[src/rtl/lcd_text_writer_if.sv]
// Byte-stream input handshake and display-RAM write bus for the text writer.
// The master side feeds characters and observes RAM writes; the slave is the writer.
interface lcd_text_writer_if;
    logic       in_valid;
    logic       in_ready;
    logic [7:0] in_data;
    logic       wr_en;
    logic [5:0] wr_addr;
    logic [7:0] wr_data;

    modport master (
        output in_valid,
        output in_data,
        input  in_ready,
        input  wr_en,
        input  wr_addr,
        input  wr_data
    );

    modport slave (
        input  in_valid,
        input  in_data,
        output in_ready,
        output wr_en,
        output wr_addr,
        output wr_data
    );
endinterface

[src/rtl/lcd_text_writer.sv]
// Text cursor and display-RAM writer for the 12864 character path: consumes bytes,
// handles CR/LF/BS/FF, and writes characters or a full-screen fill into the 4x16 RAM.
module lcd_text_writer #(
    parameter logic [7:0] FILL_CHAR      = 8'h20,
    parameter bit         CLEAR_ON_RESET = 1'b1
) (
    input  logic                 clk,
    input  logic                 rst_n,
    lcd_text_writer_if.slave     bus,
    output logic [1:0]           cursor_row,
    output logic [3:0]           cursor_col,
    output logic                 busy
);
    localparam logic [0:0] S_IDLE  = 1'b0;
    localparam logic [0:0] S_CLEAR = 1'b1;

    localparam logic [7:0] C_BS = 8'h08;
    localparam logic [7:0] C_LF = 8'h0A;
    localparam logic [7:0] C_FF = 8'h0C;
    localparam logic [7:0] C_CR = 8'h0D;

    logic [0:0] state;
    logic [5:0] clr_cnt;
    logic       clr_done;
    logic       xfer;

    // in_ready is only ever high in IDLE, so it alone qualifies the handshake
    assign xfer = bus.in_valid && bus.in_ready;

    always_ff @(posedge clk or negedge rst_n) begin
        if (!rst_n) begin
            state        <= CLEAR_ON_RESET ? S_CLEAR : S_IDLE;
            busy         <= CLEAR_ON_RESET;
            bus.in_ready <= 1'b0;
            bus.wr_en    <= 1'b0;
            bus.wr_addr  <= 6'd0;
            bus.wr_data  <= 8'd0;
            cursor_row   <= 2'd0;
            cursor_col   <= 4'd0;
            clr_cnt      <= 6'd0;
            clr_done     <= 1'b0;
        end else begin
            bus.wr_en <= 1'b0;
            case (state)
                S_IDLE: begin
                    bus.in_ready <= 1'b1;
                    if (xfer) begin
                        case (bus.in_data)
                            C_CR: cursor_col <= 4'd0;
                            C_LF: begin
                                cursor_col <= 4'd0;
                                cursor_row <= cursor_row + 2'd1;
                            end
                            C_BS: begin
                                if (cursor_col != 4'd0) begin
                                    cursor_col <= cursor_col - 4'd1;
                                end else if (cursor_row != 2'd0) begin
                                    cursor_row <= cursor_row - 2'd1;
                                    cursor_col <= 4'd15;
                                end
                            end
                            C_FF: begin
                                // address 0 goes out on the handshake edge itself
                                state        <= S_CLEAR;
                                busy         <= 1'b1;
                                bus.in_ready <= 1'b0;
                                bus.wr_en    <= 1'b1;
                                bus.wr_addr  <= 6'd0;
                                bus.wr_data  <= FILL_CHAR;
                                clr_cnt      <= 6'd1;
                                clr_done     <= 1'b0;
                            end
                            default: begin
                                bus.wr_en   <= 1'b1;
                                bus.wr_addr <= {cursor_row, cursor_col};
                                bus.wr_data <= bus.in_data;
                                cursor_col  <= cursor_col + 4'd1;
                                if (cursor_col == 4'd15) cursor_row <= cursor_row + 2'd1;
                            end
                        endcase
                    end
                end
                S_CLEAR: begin
                    if (clr_done) begin
                        state        <= S_IDLE;
                        busy         <= 1'b0;
                        bus.in_ready <= 1'b1;
                        cursor_row   <= 2'd0;
                        cursor_col   <= 4'd0;
                        clr_done     <= 1'b0;
                    end else begin
                        // terminal flag stops the 6-bit counter from revisiting address 0
                        bus.wr_en   <= 1'b1;
                        bus.wr_addr <= clr_cnt;
                        bus.wr_data <= FILL_CHAR;
                        clr_cnt     <= clr_cnt + 6'd1;
                        clr_done    <= (clr_cnt == 6'd63);
                    end
                end
                default: state <= S_IDLE;
            endcase
        end
    end
endmodule

[src/flat_wrapper.sv]
// flat-port wrapper written by rule: the top's interface ports become plain ports
module lcd_text_writer_flat 
#(
    parameter logic [7:0] FILL_CHAR      = 8'h20,
    parameter bit         CLEAR_ON_RESET = 1'b1
)
  (clk, rst_n, cursor_row, cursor_col, busy, bus_in_valid, bus_in_data, bus_in_ready, bus_wr_en, bus_wr_addr, bus_wr_data);
  lcd_text_writer_if bus_i ();
  input  logic clk;
  input  logic rst_n;
  output logic [1:0] cursor_row;
  output logic [3:0] cursor_col;
  output logic busy;
  input wire logic [$bits(bus_i.in_valid)-1:0] bus_in_valid;
  input wire logic [$bits(bus_i.in_data)-1:0] bus_in_data;
  output wire logic [$bits(bus_i.in_ready)-1:0] bus_in_ready;
  output wire logic [$bits(bus_i.wr_en)-1:0] bus_wr_en;
  output wire logic [$bits(bus_i.wr_addr)-1:0] bus_wr_addr;
  output wire logic [$bits(bus_i.wr_data)-1:0] bus_wr_data;
  assign bus_i.in_valid = bus_in_valid;
  assign bus_i.in_data = bus_in_data;
  assign bus_in_ready = bus_i.in_ready;
  assign bus_wr_en = bus_i.wr_en;
  assign bus_wr_addr = bus_i.wr_addr;
  assign bus_wr_data = bus_i.wr_data;
  lcd_text_writer #(.FILL_CHAR(FILL_CHAR), .CLEAR_ON_RESET(CLEAR_ON_RESET)) u_core (.clk(clk), .rst_n(rst_n), .bus(bus_i), .cursor_row(cursor_row), .cursor_col(cursor_col), .busy(busy));
endmodule
[config.mk]
export PLATFORM = ihp-sg13g2
export DESIGN_NAME = lcd_text_writer_flat
export DESIGN_NICKNAME = d
export VERILOG_FILES = /design/src/rtl/lcd_text_writer_if.sv /design/src/rtl/lcd_text_writer.sv /design/src/flat_wrapper.sv
export SDC_FILE = /design/constraint.sdc
export NUM_CORES = 1
export LEC_CHECK = 0
export BUFFER_PORTS_ARGS = -buffer_cell sg13g2_buf_2
export CELL_PAD_IN_SITES_DETAIL_PLACEMENT = 0
export CELL_PAD_IN_SITES_GLOBAL_PLACEMENT = 2
export CORE_MARGIN = 18
export CORE_UTILIZATION = 33
export DETAILED_ROUTE_END_ITERATION = 6
export PLACE_DENSITY_LB_ADDON = 0.1
export SKIP_CTS_REPAIR_TIMING = 1
export SYNTH_ARGS = -nofsm -noshare
export SYNTH_HDL_FRONTEND = slang
export SYNTH_SLANG_ARGS = --single-unit
export TNS_END_PERCENT = 30
[constraint.sdc]
create_clock -name clk -period 1 [get_ports clk]
set_input_delay 0 -clock clk [delete_from_list [all_inputs] [get_ports clk]]
set_output_delay 0 -clock clk [all_outputs]
set_load 0.01 [all_outputs]
# Word-level counts from Yosys, hierarchy flattened
# Index checks and enable logic that the tools add are counted.
# word_totals
n_memories	0
regBits	31
ram_bits	0
rom_bits	0
latch_bits	0
output_inout_bits	23
word_cells	89
# classes
reduce_logical	12
eq_ne	17
n_mux	44
shifts	0
n_lt_le_gt_ge	0
div_mod_pow	0
n_mul	0
addsub	5
bitwise_logic	1
# ops
operator	count
$pmux 6 s2	3
$eq 8x4->1 const B	4
$pmux 8 s2	2
$mux 6	5
$mux 4	4
$mux 8	2
$mux 1	14
$ne 2x2->1 const B	6
$pmux 4 s3	1
$mux 2	5
$pmux 1 s2	5
$reduce_and 3->1	3
$pmux 4 s2	1
$add 6x1->6 const B	1
$eq 6x6->1 const B	1
$pmux 2 s3	1
$reduce_and 6->1	1
$add 4x1->4 const B	1
$eq 4x4->1 const B	1
$ne 4x2->1 const B	1
$ne 4x3->1 const B	1
$pmux 2 s2	1
$reduce_and 4->1	1
$reduce_bool 4->1	1
other kinds (12)	13

# Longest topological paths before layout
# Gate-level depths: netlist of run 1.
# depth
ltp_word	6
ltp_mapped	7
ltp_nobuf	5

# Worst setup path before layout of run 1
# No wires, ideal clock.
# synth_timing
kind	reg2reg
from	register u_core.cursor_col[3]
to	register u_core.cursor_row[0]
stages_incl_launch_ff	6
slack_ns	-0.064
arrival_ns	0.945
required_ns	0.881
path_cell_list	dfrbpq_1 > nor4_1 > or4_1 > nand4_1 > mux2_1 > a21o_1
# synth_between
elab_chain_len	3
# synth_lines
element	line	source
start, declared	lcd_text_writer.sv:11	output logic [3:0] cursor_col,
start signal, assigned	lcd_text_writer.sv:56	cursor_col <= cursor_col - 4'd1;
start signal, assigned	lcd_text_writer.sv:77	cursor_col <= cursor_col + 4'd1;
$eq 4x4->1 or $reduce_bool 4->1 (tied branches)	lcd_text_writer.sv:78, lcd_text_writer.sv:55	
$ne 4x3->1 (no line) or $ne 3x3->1 (tied branches)	--	
$reduce_and 6->1 (no line) (*)	--	
end signal, assigned	lcd_text_writer.sv:52	cursor_row <= cursor_row + 2'd1;
end signal, assigned	lcd_text_writer.sv:58	cursor_row <= cursor_row - 2'd1;
end signal, assigned	lcd_text_writer.sv:78	if (cursor_col == 4'd15) cursor_row <= cursor_row + 2'd1;
end, declared	lcd_text_writer.sv:10	output logic [1:0] cursor_row,
# Every way passes the cells marked *; elsewhere a longest branch is shown, timed or not.
# A chain may end at the register's enable or synchronous reset.

# Final worst setup path of run 1
# layout_timing
from	register u_core.cursor_col[2]
to	register u_core.cursor_row[0]
# The elaborated chain is that of the path after synthesis.

==> impl_metrics.ini, run 1 <==
[status]
status = finished with violations
violations = setup timing

[yosys]
yosys_warnings = 1
synth_top_cell_area_share_pct = 45.44
yosysTopAreaCell = dfrbpq_1
synth.most_common_cell = dfrbpq_1
syn_inst = 207
synth_seq_cells = 31
synth_common_cells = dfrbpq_1 (31), nand2_1 (24), nor2_1 (15), o21ai_1 (15), a21oi_1 (13)
synth_ff_type = dfrbpq_1
yosysSeqAreaShare_pct = 45.44
synthesis.nets = 218
synthTopCellsByArea = dfrbpq_1 (45%), mux2_1 (5.4%), nand2_1 (5.2%)
synthesis.area_um2 = 3342
ys_types = 30
synth_area_per_cell_um2 = 16.15

[floorplan]
rows = 26
core-area_um2 = 9859
die_height_um = 136.6
io_pins = 34
die_w_um = 136.6
nWellTaps = 0
die_area_um2 = 18670
initial_core_util_pct = 33.90

[min_path]
holdCritPathClass = primary input to asynchronous set/reset pin

[clocking]
clkLatencyLatePin_ns = 0.22
cts-root-buf = buf_4
clkTransAtPathRegs_ns = 0.04
cts_made_buffers = 9
numClockSinks = 31
h-tree-depth = 3
cts_tree = built
cts_buffer_depth = 2

[final_layout]
final_util_pct = 42.64
syn2layout_area_growth_pct = 25.79
instances_no_fill = 305
final_nets = 311
fin_area_um2 = 4204
n_fill_cell = 661
drive_gt1_share_pct = 22.62
area.sequential_um2 = 1526
diodes = 0
multiInputGateArea_um2 = 1638

[power_and_ir_drop]
p_sw_share_pct = 26.39
leakage_nw = 366.0
p_seq_share_pct = 54.1
finalPower_mw = 4.268
vdd_drop_max_uv = 7374
p_int_mw = 3.141
power_density_nw_per_um2 = 1015
p_switching_mw = 1.126
power_frac_comb_pct = 28.9
p_clk_share_pct = 16.9

[placement]
io_buffers = 33
dp.cells = 284
place_ws_ns = -0.1403
place.gp.congestion = 0.4731
dpl-instance-area_um2 = 3935
dp_hpwl_um = 6275

[critical_path]
cp-start-kind = flop
required_ns = 1.11
path_class = flop to flop
cp_max_fo = 4
critPathArrivalTime_ns = 1.24
endpoint_kind = flop
r2r_end = u_core.cursor_row[0]
rrSetupSlack_ns = -0.13
reg2regPathDepth = 6
crit_path_end = u_core.cursor_row[0]
reg2reg_from = u_core.cursor_col[2]
startpoint = u_core.cursor_col[2]

[timing]
worst_pin_slew_ns = 0.2720
fin_skew_ns = 0.007341
relSlewSlack_pct = 89.15
max_freq_mhz = 885.7
fin_setup_tns_ns = -0.3799
timing.hold.ws_ns = 0.02695
post-route-period-util_pct = 112.9
setup_viol = 4
drv_slew = 0
final-hold-violation-count = 0
layout_min_cycle_time_ns = 1.129
rsz0062_at_grt = yes
drv_fanout = 0
setup_ws_ns = -0.1290

[routing]
via_per_inst = 5.892
first_iter_violations = 104
wl_um = 7661
vias = 1797
dr.pass1.iters = 4
antenna_left = 0
drc = 0
wire_per_inst_um = 25.12

[grt]
grt_pass1_wl_um = 12150
antenna_found_initial = 0
track_usage_pct = 6.041
overflow = 0
grt_pass1_vias = 1872
grt_max_degree = 9

[run]
max_cap_viol_count = 0
-- placed cells by master, fill, tap and decap left out --
cell type and count:
nor4_2 3, nand2_1 23, dfrbpq_2 4, dlygate4sd3_1 2, nor2_2 3, buf_1 53, xor2_1 3, and4_1 1
a21oi_2 2, a22oi_1 5, buf_4 10, nor4_1 5, mux2_1 10, or2_2 1, a221oi_1 2, nand3_1 9
nor2_1 13, o21ai_1 15, a21oi_1 11, dfrbpq_1 27, buf_8 2, and3_1 3, or4_1 3, a21o_1 12
nand2_2 1, nand2b_1 7, nor3_1 6, and2_1 6, xnor2_1 2, buf_2 41, nand4_1 4, nor2b_1 6
inv_1 8, inv_2 2
-- registers in the layout, indices dropped and copies added (netlist names) --
register             flops
u_core.busy              1
u_core.bus.wr_data       8
u_core.cursor_row        2
u_core.cursor_col        4
u_core.state             1
u_core.clr_done          1
u_core.bus.in_ready      1
u_core.clr_cnt           6
u_core.bus.wr_en         1
u_core.bus.wr_addr       6
-- how the worst min path moves through the flow --
stage / endpoint / start
2_1_floorplan: u_core.bus.in_ready / rst_n
3_3_place_gp: u_core.bus.wr_data[0] / bus_in_data[0]
3_5_place_dp: u_core.bus.wr_data[0] / bus_in_data[0]
4_1_cts: u_core.bus.wr_data[0] / bus_in_data[0]
5_1_grt: u_core.bus.wr_data[4] / bus_in_data[4]
6_report: u_core.cursor_row[0] / rst_n
-- worst max-delay path, stage by stage, from the launching register on --
cell      delay [ns]
dfrbpq_2        0.19
nor4_2          0.20
or4_1           0.13
nand4_1         0.14
buf_2           0.13
mux2_1          0.13
a21o_1          0.11
-- power groups by stage --
stage               logic (mW)  registers (mW)  clock network, mW
CTS                       1.24            2.31              0.743
detailed placement        1.23            2.32                  0
global placement          1.20            2.32                  0
global route              1.39            2.34              0.798
floorplan                0.767            2.36                  0
finish                    1.24            2.31              0.722
-- metal layers --
metal | wire, µm | GRT usage, %
Metal2 | 4256 | 15.90
Metal3 | 3289 | 9.077
Metal4 | 115 | 0
Metal5 | 0 | 0
-- area by class of cell --
class                      instances  share of cell area, %
multi-input combinational        156                  38.97
sequential                        31                  36.30
timing repair buffer              93                  19.21
clock buffer                      15                  4.143
inverter                           9                  1.252
clock inverter                     1                 0.1295
-- cell families (layout without fill, tap and decap cells) --
family                 Yosys count  in the layout  synth area share, %
AND/OR/NAND/NOR                 94             94                25.73
AO/OA/AOI/OAI                   47             47                14.65
flip-flops                      31             31                45.44
buffers and inverters           20            118                6.569
multiplexers                    10             10                5.429
XOR/XNOR                         5              5                2.172
Power figures use the tool's default switching activity.
==> run 2: changes to the inputs <==
- CELL_PAD_IN_SITES_GLOBAL_PLACEMENT: 2 -> 1
- CORE_UTILIZATION: 33 -> 40
==> run 2 against run 1 <==
Core utilization increased by 11 points. Die area decreased by 13%. Non-clock buffer count increased by 3. Highest routed layer unchanged. The flow still finishes with violations (setup timing). Maximum frequency grew 6.1%. First-iteration DRC count down 30%. Critical path depth is the same. Cell area about the same.
==> impl_metrics.ini, run 2 (synthesis results as in run 1) <==
[status]
status = finished with violations
violations = setup timing

[routing]
antenna_left = 0
metal4_length_um = 185
wl_um = 7141
routed-wl-metal3_um = 2932
wirelength_metal2_um = 4023
first_iter_violations = 73
via_per_inst = 5.756
drc = 0
wire_per_inst_um = 23.19
dr.pass1.iters = 4
vias = 1773

[critical_path]
r2r_end = u_core.cursor_col[2]
reg2regPathDepth = 6
slowest_delay_ns = 0.20
cp_max_fo = 4
critPathSlowestCell = dfrbpq_2
cp-start-kind = flop
required_ns = 1.11
reg2reg_from = u_core.cursor_col[2]
rrSetupSlack_ns = -0.06
cp_cell_sequence = nor4_2 > buf_1 > and4_1 > a21o_1 > a21oi_1 > a21o_1
path_class = flop to flop
crit_path_frequent_cell = a21o_1
endpoint_kind = flop
critPathArrivalTime_ns = 1.18

[timing]
setup_viol = 6
fin_skew_ns = 0.007828
drv_fanout = 0
drv_slew = 0
setup_ws_ns = -0.06460
timing.hold.ws_ns = 0.01139
post-route-period-util_pct = 106.5
max_freq_mhz = 939.3
relSlewSlack_pct = 89.21
rsz0062_at_grt = yes
worst_pin_slew_ns = 0.2704
layout_min_cycle_time_ns = 1.065
final-hold-violation-count = 0

[clocking]
h-tree-depth = 3
cts-root-buf = buf_4
clkTransAtPathRegs_ns = 0.04
cts_buffer_depth = 2
clkLatencyLatePin_ns = 0.22
cts_made_buffers = 9
numClockSinks = 31
cts_tree = built

[floorplan]
io_pins = 34
die_w_um = 127.4
core-area_um2 = 7887
nWellTaps = 0
die_area_um2 = 16230
rows = 23
initial_core_util_pct = 42.37
die_height_um = 127.4

[placement]
dp_hpwl_um = 5830
io_buffers = 33
place_ws_ns = -0.1277
place.gp.congestion = 0.4590

[grt]
track_usage_pct = 6.341
grt_pass1_vias = 1769
grt_pass1_wl_um = 11170
overflow = 0
antenna_found_initial = 0
grt_max_degree = 9

[final_layout]
layout_commonest_cell = buf_1
drive_gt1_share_pct = 21.10
mostFrequentLayoutCells = buf_1 (58), buf_2 (40), dfrbpq_1 (27)
reg_top3 = u_core.bus.wr_data (8), u_core.bus.wr_addr (6), u_core.clr_cnt (6)
final_nets = 314
diodes = 0
largest_register_ffs = 8
n_fill_cell = 480
final_util_pct = 53.26
syn2layout_area_growth_pct = 25.68
regMostFlops = u_core.bus.wr_data

[power_and_ir_drop]
vdd_drop_max_uv = 14190
power_density_nw_per_um2 = 1009
leakage_nw = 248.8

[min_path]
holdCritPathClass = primary input to asynchronous set/reset pin

[run]
max_cap_viol_count = 0
## run 2: layer usage
metal / GRT usage, % / part of all wire [%]
Metal5: 0 / 0
Metal3: 9.247 / 41
Metal4: 0 / 2.6
Metal2: 17.09 / 56
## run 2: how the worst max path moves through the flow
| stage | from | end | slack [ns] |
|---|---|---|---|
| 2_1_floorplan | u_core.cursor_col[0] | u_core.cursor_row[0] | -0.02 |
| 3_3_place_gp | u_core.cursor_col[0] | u_core.cursor_row[0] | -0.11 |
| 5_1_grt | u_core.cursor_col[2] | u_core.cursor_row[1] | -0.17 |
| 3_5_place_dp | bus_in_data[6] | u_core.clr_done | -0.13 |
| 4_1_cts | u_core.cursor_col[0] | u_core.cursor_row[1] | -0.14 |
| 6_report | u_core.cursor_col[2] | u_core.cursor_col[2] | -0.06 |
## run 2: through the flow
| step | instance area, µm² | setup TNS [ns] | instances | power (mW) |
|---|---|---|---|---|
| floorplan | 3358 | -0.02388 | 207 | 3.125 |
| global placement | 3917 | -1.513 | 285 | 3.511 |
| detailed placement | 3917 | -2.245 | 285 | 3.545 |
| CTS | 4097 | -0.8239 | 301 | 4.258 |
| global route | 4200 | -0.8924 | 308 | 4.509 |
| finish | 4200 | -0.2411 | 308 | 4.240 |
## run 2: cell type report
class | count | area [µm²] | share of cell area [%]
Multi-Input combinational cell | 156 | 1631 | 38.83
Sequential cell | 31 | 1526 | 36.33
Timing Repair Buffer | 96 | 811.0 | 19.31
Clock buffer | 15 | 174.2 | 4.147
Inverter | 9 | 52.62 | 1.253
Clock inverter | 1 | 5.443 | 0.1296
## run 2: power by group
group / internal, mW / total (mW) / switching, mW
clock: 0.399 / 0.708 / 0.309
sequential: 2.14 / 2.31 / 0.173
combinational: 0.603 / 1.22 / 0.621
total: 3.14 / 4.24 / 1.10
## run 2: critical path: cells and delay by family, from the launching register on
family / cells / cell delay, ns
and+or+nand+nor: 2 / 0.36
DFF: 1 / 0.20
AOI/OAI and AO/OA: 3 / 0.28
buffers and inverters: 1 / 0.11
==> run 3: changes to the inputs <==
- GPL_TIMING_DRIVEN: default -> 1
- MAX_ROUTING_LAYER: default -> Metal4
==> run 3 against run 2 <==
The flow still finishes with violations (setup timing). Core utilization hardly changed. Combinational power hardly changed. Critical path type unchanged. Total power hardly changed. Worst hold slack better by 0.0043 ns. Critical path depth stayed put.
==> impl_metrics.ini, run 3 (synthesis results as in run 1) <==
[clocking]
clkTransAtPathRegs_ns = 0.04
cts_buffer_depth = 2
numClockSinks = 31
clkLatencyLatePin_ns = 0.22
cts_made_buffers = 9
cts-root-buf = buf_4
h-tree-depth = 3
cts_tree = built

[final_layout]
regMostFlops = u_core.bus.wr_data
fin_area_um2 = 4197
reg_top3 = u_core.bus.wr_data (8), u_core.bus.wr_addr (6), u_core.clr_cnt (6)
instances_no_fill = 308
syn2layout_area_growth_pct = 25.57
mostFrequentLayoutCells = buf_1 (58), buf_2 (40), dfrbpq_1 (27)
diodes = 0
largest_register_ffs = 8
final_nets = 314
layout_commonest_cell = buf_1
drive_gt1_share_pct = 20.45
final_util_pct = 53.21

[grt]
track_usage_pct = 8.833
grt_max_degree = 9
antenna_found_initial = 0
grt_pass1_vias = 1772
grt_pass1_wl_um = 11200
overflow = 0

[power_and_ir_drop]
power_frac_comb_pct = 28.9
vdd_drop_max_uv = 14150
p_seq_share_pct = 54.4
power_density_nw_per_um2 = 1010
finalPower_mw = 4.240
leakage_nw = 249.0
p_int_mw = 3.137
p_switching_mw = 1.103
p_clk_share_pct = 16.7
p_sw_share_pct = 26.01

[timing]
worst_pin_slew_ns = 0.2721
layout_min_cycle_time_ns = 1.072
max_freq_mhz = 932.7
post-route-period-util_pct = 107.2
rsz0062_at_grt = yes
timing.hold.ws_ns = 0.01572
fin_setup_tns_ns = -0.2712
setup_ws_ns = -0.07213
fin_skew_ns = 0.008318
setup_viol = 6
drv_fanout = 0
drv_slew = 0
final-hold-violation-count = 0
relSlewSlack_pct = 89.15

[floorplan]
die_w_um = 127.4
nWellTaps = 0
core-area_um2 = 7887
initial_core_util_pct = 42.37
die_height_um = 127.4
io_pins = 34
die_area_um2 = 16230
rows = 23

[placement]
dp_hpwl_um = 5830
dp.cells = 285
place.gp.congestion = 0.5652
io_buffers = 33
dpl-instance-area_um2 = 3917
place_ws_ns = -0.1277

[min_path]
holdCritPathClass = primary input to asynchronous set/reset pin

[routing]
first_iter_violations = 90
wl_um = 7148
vias = 1801
dr.pass1.iters = 4
antenna_left = 0
via_per_inst = 5.847
wire_per_inst_um = 23.21
drc = 0

[critical_path]
reg2reg_from = u_core.cursor_col[2]
rrSetupSlack_ns = -0.07
required_ns = 1.11
cp-start-kind = flop
path_class = flop to flop
startpoint = u_core.cursor_col[2]
critPathArrivalTime_ns = 1.19
cp_max_fo = 4
endpoint_kind = flop

[status]
violations = setup timing
status = finished with violations

[run]
max_cap_viol_count = 0
-- run 3: changes by cell type in the layout (fill, tap and decap cells not counted) --
cell    previous run  this run
nor2_2             2         1
and3_2             1         0
and3_1             2         3
nor2_1            14        15
-- run 3: critical path, stage by stage, from the launching register on --
cell and delay (ns):
dfrbpq_2 0.20, nor4_2 0.19, buf_1 0.11, and4_1 0.17
a21o_1 0.12, a21oi_1 0.04, a21o_1 0.12
-- run 3: power groups by stage --
stage	registers [mW]	clock network, mW	logic (mW)
6_report	2.31	0.708	1.22
2_1_floorplan	2.36	0	0.767
3_5_place_dp	2.33	0	1.22
5_1_grt	2.35	0.790	1.37
3_3_place_gp	2.32	0	1.19
4_1_cts	2.31	0.725	1.22
-- run 3: layout make-up --
cell class | count | area (µm²)
clock buffer | 15 | 174.2
clock inverter | 1 | 5.443
fill | 480 | 3690
inverter | 9 | 52.62
multi-input combinational | 156 | 1628
sequential | 31 | 1526
timing repair buffer | 96 | 811.0
-- run 3: final timing paths --
| kind | depth (start not counted) | to |
|---|---|---|
| worst min register to register | 2 | u_core.bus.wr_data[0] |
| worst max register to register | 6 | u_core.cursor_col[2] |
| max in group asynchronous | 2 | u_core.bus.wr_data[2] |
| min in group clk | 4 | u_core.bus.wr_data[6] |
| worst min-delay path | 1 | u_core.clr_cnt[5] |
| worst max-delay path | 6 | u_core.cursor_col[2] |
-- run 3: routing by layer --
| layer | GRT usage, % | vias to the layer above | wire, µm |
|---|---|---|---|
| Metal1 | - | 956 | - |
| Metal5 | - | - | 0 |
| Metal2 | 17.09 | 808 | 3984 |
| Metal3 | 9.269 | 37 | 2997 |
| Metal4 | 0 | 0 | 166 |
